`src/rtl/test_monitor_pkg.sv`:
```
// rtl/test_monitor_pkg.sv - shared state enum, default constants and store record for test_monitor
package test_monitor_pkg;

    typedef enum logic [1:0] {
        MON_IDLE,
        MON_RUN,
        MON_DONE,
        MON_TIMEOUT
    } mon_state_t;

    localparam logic [15:0] DEFAULT_RESULT_ADDR = 16'h0080;
    localparam logic [7:0]  DEFAULT_EXPECT      = 8'h1F;
    localparam int          LOG_DEPTH           = 8;

    typedef struct packed {
        logic [15:0] addr;
        logic [7:0]  data;
    } store_rec_t;

endpackage

```
`src/rtl/mon_history_buf.sv`:
```
// rtl/mon_history_buf.sv - 8-entry circular store history, index 0 reads the most recent entry
module mon_history_buf
    import test_monitor_pkg::*;
(
    input  logic       clk_i,
    input  logic       rst_i,
    input  logic       clr_i,
    input  logic       wr_en_i,
    input  store_rec_t wr_rec_i,
    input  logic [2:0] rd_idx_i,
    output store_rec_t rd_rec_o,
    output logic [3:0] count_o
);

    store_rec_t mem_q [LOG_DEPTH];
    logic [2:0] wptr_q;
    logic [3:0] count_q;

    always_ff @(posedge clk_i or posedge rst_i) begin
        if (rst_i) begin
            wptr_q  <= '0;
            count_q <= '0;
            for (int i = 0; i < LOG_DEPTH; i++) mem_q[i] <= '0;
        end else if (clr_i) begin
            wptr_q  <= '0;
            count_q <= '0;
            for (int i = 0; i < LOG_DEPTH; i++) mem_q[i] <= '0;
        end else if (wr_en_i) begin
            mem_q[wptr_q] <= wr_rec_i;
            wptr_q        <= wptr_q + 3'd1;
            if (count_q != 4'd8) count_q <= count_q + 4'd1;
        end
    end

    // Pointer arithmetic wraps modulo 8, walking backwards from the newest entry.
    assign rd_rec_o = mem_q[wptr_q - 3'd1 - rd_idx_i];
    assign count_o  = count_q;

endmodule

```
`config.mk`:
```
export PLATFORM = asap7
export DESIGN_NAME = mon_history_buf
export DESIGN_NICKNAME = d
export VERILOG_FILES = /design/src/rtl/test_monitor_pkg.sv /design/src/rtl/mon_history_buf.sv
export SDC_FILE = /design/constraint.sdc
export NUM_CORES = 1
export LEC_CHECK = 0
export BUFFER_PORTS_ARGS = -buffer_cell BUFx4_ASAP7_75t_R
export CELL_PAD_IN_SITES_DETAIL_PLACEMENT = 1
export CELL_PAD_IN_SITES_GLOBAL_PLACEMENT = 2
export CORE_MARGIN = 0.5
export CORE_UTILIZATION = 46
export CORNER = BC
export DETAILED_ROUTE_END_ITERATION = 7
export GPL_TIMING_DRIVEN = 0
export PLACE_DENSITY = 0.91
export SYNTH_ARGS = -nofsm -noshare
export SYNTH_HDL_FRONTEND = slang
export SYNTH_SLANG_ARGS = --single-unit
```
`constraint.sdc`:
```
# times in ps, capacitances in fF
create_clock -name clk_i -period 680 [get_ports clk_i]
set_input_delay 68 -clock clk_i [delete_from_list [all_inputs] [get_ports clk_i]]
set_output_delay 68 -clock clk_i [all_outputs]
set_load 2 [all_outputs]
```
== Word level (Yosys, flattened, before mapping) ==
Cells that the tools add are included.

* $lt $le $gt $ge: 3
* Bitwise gates (word level): 2
* Add/sub/neg operators: 4
* Reduce and logical (&&, ||, !) cells: 4
* Eq/ne operators: 1
* Muxes and demuxes: 13

{| class="wikitable"
|+ Operators by type and width
! cell !! number
|-
| 192-bit two-way mux || 2
|-
| 192-bit bitwise mux || 1
|-
| 24-bit binary-select mux with 3-bit select || 1
|-
| 24-bit demux with 3-bit select || 1
|-
| 24-bit two-way mux || 3
|-
| 4-bit two-way mux || 3
|-
| 4-bit >= comparator, second input constant || 2
|-
| 3-bit NOT with 4-bit output || 2
|-
| 3-bit two-way mux || 2
|-
| 4-bit by 1-bit adder with 4-bit output, second input constant || 1
|-
| 4-bit by 1-bit less-than comparator with 1-bit output, second input constant || 1
|-
| 4-bit != test, second input constant || 1
|-
| 2-bit nonzero test || 2
|-
| 3-bit by 1-bit adder with 3-bit output, second input constant || 1
|-
| 3-bit by 1-bit subtractor with 3-bit output, second input constant || 1
|-
| 3-bit subtractor || 1
|-
| 2-bit AND reduction || 1
|-
| 1-bit logical AND || 1
|}

* Bits in registers: 199
* Word-level logic and storage cells: 45

== Logic depth before layout (Yosys ltp) ==
Gate-level depths: netlist of run 1.

* Depth in word-level cells: 8
* Depth in mapped cells: 9
* Mapped depth without buffers: 6

== Least setup slack after synthesis of run 1 ==
Ideal clock, no wire load.

* Kind: reg-to-output
* Start: register wptr_q[1]
* End: output port rd_rec_o[10] (netlist name)
* Setup slack: 372.1 ps
* Cell stages (with the launch flop): 9
* Data arrival time: 239.9 ps
* Cell sequence: DFFASRHQNx1 INVx1 FAx1 BUFx3 BUFx3 BUFx2 AO21x1 AO21x1 OA21x2

{| class="wikitable"
|+ RTL lines
! item !! line !! RTL
|-
| from (decl) || mon_history_buf.sv:16 || <nowiki>logic [2:0] wptr_q;</nowiki>
|-
| from (signal assigned) || mon_history_buf.sv:30 || <nowiki>wptr_q <= wptr_q + 3'd1;</nowiki>
|-
| to (decl) || mon_history_buf.sv:11 || <nowiki>output store_rec_t rd_rec_o,</nowiki>
|}

==> impl_metrics.tcl, run 1 <==
set metrics [dict create \
    dieArea_sq_um 380.4 \
    remaining_drc_errors 0 \
    crit_arrival_ps 371 \
    peakVddDrop_mv 2.040 \
    insertion_delay_ps 66 \
    critPathSlowestCell "DFFASRHQNx1" \
    final_hold_viol_count 0 \
    cts.sinks 199 \
    maxCapViolCount 0 \
    required_ps 612 \
    syn_avg_cell_area_sq_um 0.1445 \
    cts.repair.resized 0 \
    critPathLaunchType "flop" \
    reg2reg_to "mem_q[169]" \
    layout-drive-gt1-share_pct 35.80 \
    yosysSeqAreaShare_pct 47.90 \
    first_iter_violations 273 \
    post_drt_wl_per_cell_um 2.892 \
    synth_warnings 1 \
    p_leak_nw 93.36 \
    yosys_register_bits 199 \
    clk_pin_slew_worst_paths_ps 16 \
    fin_setup_tns_ps 0 \
    tightestPinTransition_ps 123.1 \
    finalMaxSlewViolations 0 \
    worstRegToRegCells 5 \
    port_buffers 57 \
    areaGrowthSynthToFinish_pct 15.95 \
    core_sq_um 338.1 \
    rsz0062_at_grt "false" \
    dp_hpwl_um 3104 \
    whs_ps 13.81 \
    cp_cell_sequence "INVx1 > FAx1 > BUFx3 > BUFx3 > BUFx2 > AO21x1 > AO21x1 > OA21x2 > BUFx4" \
    min_period_ps 438.8 \
    setup_viol 0 \
    initial_core_util_pct 46.58 \
    synth.distinct_cells 24 \
    die_width_um 19.50 \
    fin_skew_ps 4.695 \
    endpoint_kind "output port" \
    cts.path.max_buffers 2 \
    gp_congestion 0.5893 \
    postRouteWirelength_um 4385 \
    max_freq_ghz 2.279 \
    hold_start "clr_i" \
    antenna_left 0 \
    grtUsageTotal_pct 14.05 \
    cts_tree "done" \
    total_power_mw 0.9655 \
    via_per_inst 7.820 \
    post-route-period-util_pct 64.52 \
    grt_max_degree 55 \
    grt_pass1_vias 10538 \
    synthCells 1090 \
    worst_slack_ps 241.2 \
    rrSetupSlack_ps 472 \
    final_common_cell "NAND2x1" \
    grt_overflow 0 \
    grt_pass1_wl_um 6438 \
    diodes 0 \
    slew_headroom_pct 61.54 \
    htreeDepth 4 \
    r2r-start "wptr_q[1]" \
    dieHeight_um 19.50 \
    power_density_nw_per_um2 5287 \
    io_pins 59 \
    cts_setup_buffers 0 \
    vias 11855 \
    cts_hold_buf 0 \
    worst_path_largest_cell_delay_ps 59 \
    final_nets 1399 \
    final_cell_mix "NAND2x1, OA211x2, DFFASRHQNx1, TIEHIx1, INVx1" \
    syn_area_sq_um 157.5 \
    row_count 68 \
    cts_made_buffers 17 \
    nFillCells 2333 \
    criticalPathCategory "reg2out" \
    pre_cts_ws_ps 299.0 \
    holdPathEnd "count_o[1]" \
    cts-root-buf "BUFx4" \
    drt-pass1-iter-count 4 \
    min_path_cells 2 \
    cp_max_fo 10 \
    hold_path_class "in2reg" \
    status "finished clean" \
]
cell families (layout without fill, tap and decap cells):
kind of cell,after synthesis,count (layout),synth area share (%)
and+or+nand+nor,336,336,18.70
DFF,199,199,47.90
AOI/OAI and AO/OA,339,339,23.97
buffers and inverters,206,298,8.452
xor gates and xnor gates,8,8,0.8239
adders and majority gates,1,1,0.1296
other,1,199,0.02777
critical path: cells and delay by family (launching register included):
| family | cells | cell delay, ps |
|---|---|---|
| AO/OA/AOI/OAI | 3 | 58 |
| flip-flops | 1 | 59 |
| adder cells (fa/ha/maj) | 1 | 51 |
| buffers and inverters | 5 | 126 |
worst max-delay path by stage:
stage / slack [ps] / depth (start not counted) / start / endpoint
finish: 241 / 9 / wptr_q[1] / rd_rec_o[12]
floorplan: 236 / 1 / rst_i / count_o[0]
global route: 229 / 9 / wptr_q[1] / rd_rec_o[12]
CTS: 244 / 9 / wptr_q[1] / rd_rec_o[22]
detailed placement: 299 / 10 / rd_idx_i[0] / rd_rec_o[22]
global placement: 97 / 2 / rst_i / mem_q[20]
metrics by stage:
| step | utilization [%] | std cells | area [sq um] |
|---|---|---|---|
| 2_1_floorplan | - | 1288 | 166.2 |
| 3_3_place_gp | 52.04 | 1481 | 175.9 |
| 3_5_place_dp | 52.33 | 1484 | 176.9 |
| 4_1_cts | 54.02 | 1516 | 182.6 |
| 5_1_grt | 54.02 | 1516 | 182.6 |
| 6_report | 54.02 | 1516 | 182.6 |
area by class of cell:
type                            instances  area [sq um]  area share (%)
Tie cell                              199         8.704           4.766
Sequential cell                       199         75.44           41.31
Tap cell                              136         3.966           2.172
Timing Repair Buffer                   60         6.780           3.713
Buffer                                 99         8.573           4.695
Clock buffer                           25         5.074           2.778
Multi-Input combinational cell        684         68.70           37.62
Clock inverter                          7        0.6124          0.3353
Inverter                              107         4.768           2.611
registers in the layout, summed over array words and instances (netlist names):
register / count
wptr_q: 3
count_o: 4
mem_q: 192
synth_stat cells:
cell type    number  area share, %
AND3x1            4           0.22
INVx1           104            2.9
INVx2             2          0.074
NAND2x1         268             15
OR4x1             4           0.26
OR2x2             1          0.056
OA21x2           25            1.6
XNOR2x2           6           0.61
NOR2x1           27            1.5
AO21x1           49            2.7
OA211x2         264             20
INVx3             1          0.046
BUFx2            62            2.9
BUFx3            22            1.2
XOR2x2            1           0.10
XNOR2x1           1           0.11
FAx1              1           0.13
AND2x2            2           0.11
BUFx6f           13            1.2
BUFx4f            2           0.15
TIEHIx1           1          0.028
DFFASRHQNx1     199             48
OR3x1            30            1.7
OAI21x1           1          0.074
metal layers:
metal | share of wire, % | vias to the layer above | routed length, um | global-route usage (%)
M3 | 52 | 820 | 2290 | 30.17
M6 | 0 | 0 | 0 | 0
M5 | 0.94 | 0 | 41 | 1.923
M4 | 10 | 54 | 452 | 2.187
M7 | 0 | - | 0 | 0
M2 | 36 | 6911 | 1600 | 34.10
M1 | - | 4070 | - | -
where the power goes:
part,internal (mW),total [mW],switching (mW)
clock network,0.216,0.385,0.169
logic,0.133,0.294,0.160
registers,0.274,0.287,0.0127
No activity file was read; power rests on OpenSTA's default activity.
==> run 2: changes to the inputs <==
- ABC_AREA: not set -> 1
- CORE_UTILIZATION: 46 -> 43
- PLACE_DENSITY: 0.91 -> 0.86
- clock period: 680 -> 440 ps (I/O delays scaled with it)
==> run 2 against run 1 <==
Via count down 7.4%. Worst hold slack got worse by 8.1 ps. Synthesized cell count decreased by 0.55%. First-iteration DRC count shrank 40%. Total power up 47%. Critical path type unchanged. Routed wire length shrank 12%.
==> impl_metrics.tcl, run 2 <==
set metrics [dict create \
    status "finished clean" \
    endpoint_kind "output port" \
    vias 10982 \
    io_pins 59 \
    remaining_drc_errors 0 \
    crit_arrival_ps 357 \
    pre_cts_ws_ps 114.1 \
    min_path_cells 3 \
    grt_pass1_vias 10192 \
    whs_ps 5.664 \
    die_width_um 20.30 \
    hold_path_class "in2reg" \
    dp.cells 1484 \
    finalMaxSlewViolations 0 \
    grt_pass1_wl_um 5814 \
    yosysTopAreaCell "DFFASRHQNx1" \
    largest_reg_flops 192 \
    initial_core_util_pct 43.47 \
    critPathLaunchType "flop" \
    port_buffers 57 \
    dieArea_sq_um 412.2 \
    wl_m3_um 1984 \
    total_power_mw 1.424 \
    drt-pass1-iter-count 3 \
    tightestPinTransition_ps 117.9 \
    clk_pin_slew_worst_paths_ps 16 \
    synth-async-reset-ratio_pct 100.0 \
    row_count 71 \
    p_leak_nw 78.99 \
    synth_warnings 1 \
    cp_max_fo 10 \
    synth.top_cell.area_share_pct 47.09 \
    cts.sinks 199 \
    cts-root-buf "BUFx4" \
    dieHeight_um 20.30 \
    grt_max_degree 57 \
    yosys_register_bits 199 \
    yosysSeqAreaShare_pct 47.09 \
    layout-drive-gt1-share_pct 19.13 \
    synthCells 1084 \
    post-route-period-util_pct 91.14 \
    max_freq_ghz 2.494 \
    cts_tree "done" \
    peakVddDrop_mv 3.555 \
    post_drt_wl_per_cell_um 2.537 \
    postRouteWirelength_um 3848 \
    worst_slack_ps 38.99 \
    insertion_delay_ps 65 \
    criticalPathCategory "reg2out" \
    cts_made_buffers 17 \
    final_hold_viol_count 0 \
    setup_viol 0 \
    synthTopCellsByCount "DFFASRHQNx1, INVx1, NOR2x1" \
    maxCapViolCount 0 \
    dp_hpwl_um 2806 \
    rsz0062_at_grt "false" \
    min_period_ps 401.0 \
    m2_length_um 1529 \
    htreeDepth 4 \
    synthFlopType "DFFASRHQNx1" \
    worstRegToRegCells 6 \
    fin_cells 1517 \
    final_cell_mix "DFFASRHQNx1, TIEHIx1, INVx1" \
    final_nets 1394 \
    cts.path.max_buffers 2 \
    core_sq_um 368.5 \
    slew_headroom_pct 63.14 \
    yosysMostFrequentCell "DFFASRHQNx1" \
    yosys-top-cells-area "DFFASRHQNx1, OAI22x1, OAI21x1" \
    first_iter_violations 164 \
    power_density_nw_per_um2 7652 \
    antenna_left 0 \
    gp_congestion 0.5705 \
    syn_area_sq_um 160.2 \
    synth.distinct_cells 25 \
    grt_overflow 0 \
    nFillCells 2421 \
    grtUsageTotal_pct 11.78 \
    fin_skew_ps 4.437 \
    via_per_inst 7.239 \
    wl_m4_um 284 \
    diodes 0 \
    syn_avg_cell_area_sq_um 0.1478 \
    largest-register "mem_q" \
    areaGrowthSynthToFinish_pct 16.14 \
    required_ps 396 \
]
-- run 2: changes by cell type after synthesis, moves of 45 or more --
cell     before  now
AND2x2        2   76
AO21x1       49    4
AO22x1        0   48
INVx1       104  177
NAND2x1     268   29
NOR2x1       27  157
OA211x2     264    0
OAI21x1       1  146
OAI22x1       0  145
-- run 2: final cells by class --
type                    count  area (sq um)  area share, %
inverters                 182         8.063          4.334
tie cells                 199         8.704          4.678
repair buffers             61         6.853          3.683
well taps                 142         4.141          2.226
flip-flops and latches    199         75.44          40.55
clock inverters            12         2.318          1.246
multi-input cells         626         70.51          37.90
clock buffers              20         3.849          2.069
plain buffers              76         6.182          3.323
-- run 2: worst max-delay path, cell delays in order, from the launching register on --
cell	delay [ps]
DFFASRHQNx1	55
INVx2	19
FAx1	36
BUFx2	21
INVx1	11
BUFx3	26
BUFx2	39
OAI21x1	17
NOR2x1	12
OAI21x1	8
NAND2x1	12
BUFx4	20
-- run 2: report_power, final --
part           switching (mW)  total (mW)  internal, mW
Combinational           0.299       0.468         0.169
Sequential             0.0111       0.412         0.400
Clock                   0.278       0.544         0.266
Total                   0.589        1.42         0.835
-- run 2: kinds of logic after synthesis --
kind of cell / Yosys count / synth area share, %
adder cells (fa/ha/maj): 1 / 0.1274
buffers and inverters: 258 / 8.873
AO/OA/AOI/OAI: 345 / 28.11
other: 1 / 0.02730
XOR/XNOR: 4 / 0.4004
flip-flops: 199 / 47.09
AND/OR/NAND/NOR: 276 / 15.37
-- run 2: routing by layer --
metal | global-route usage, % | up-vias | part of all wire (%)
M1 | - | 3909 | -
M2 | 28.82 | 6491 | 40
M3 | 24.68 | 524 | 52
M4 | 2.043 | 58 | 7.4
M5 | 1.982 | 0 | 1.3
M6 | 0 | 0 | 0
M7 | 0 | - | 0
-- run 2: worst paths after layout --
kind | startpoint | to | slack [ps]
max | wptr_q[1] | rd_rec_o[13] | 39
min | clr_i | count_o[1] | 6
max reg2reg | wptr_q[2] | mem_q[166] | 228
min reg2reg | mem_q[189] | mem_q[189] | 36
max in group asynchronous | rst_i | mem_q[75] | 318
min in group asynchronous | rst_i | mem_q[116] | 11
-- run 2: timing repair --
action,4_1_cts,5_1_grt
setup buffers,0,0
hold buffers,1,0
hold endpoints to repair,3,0
gates resized for setup,0,0
-- run 2: through the flow --
| step | TNS, ps | cell area [sq um] | util [%] |
|---|---|---|---|
| 4_1_cts | 0 | 186.1 | 50.49 |
| 5_1_grt | 0 | 186.1 | 50.49 |
| 3_3_place_gp | -19316 | 178.8 | 48.52 |
| 2_1_floorplan | 0 | 168.9 | - |
| 3_5_place_dp | 0 | 179.8 | 48.79 |
| 6_report | 0 | 186.1 | 50.49 |
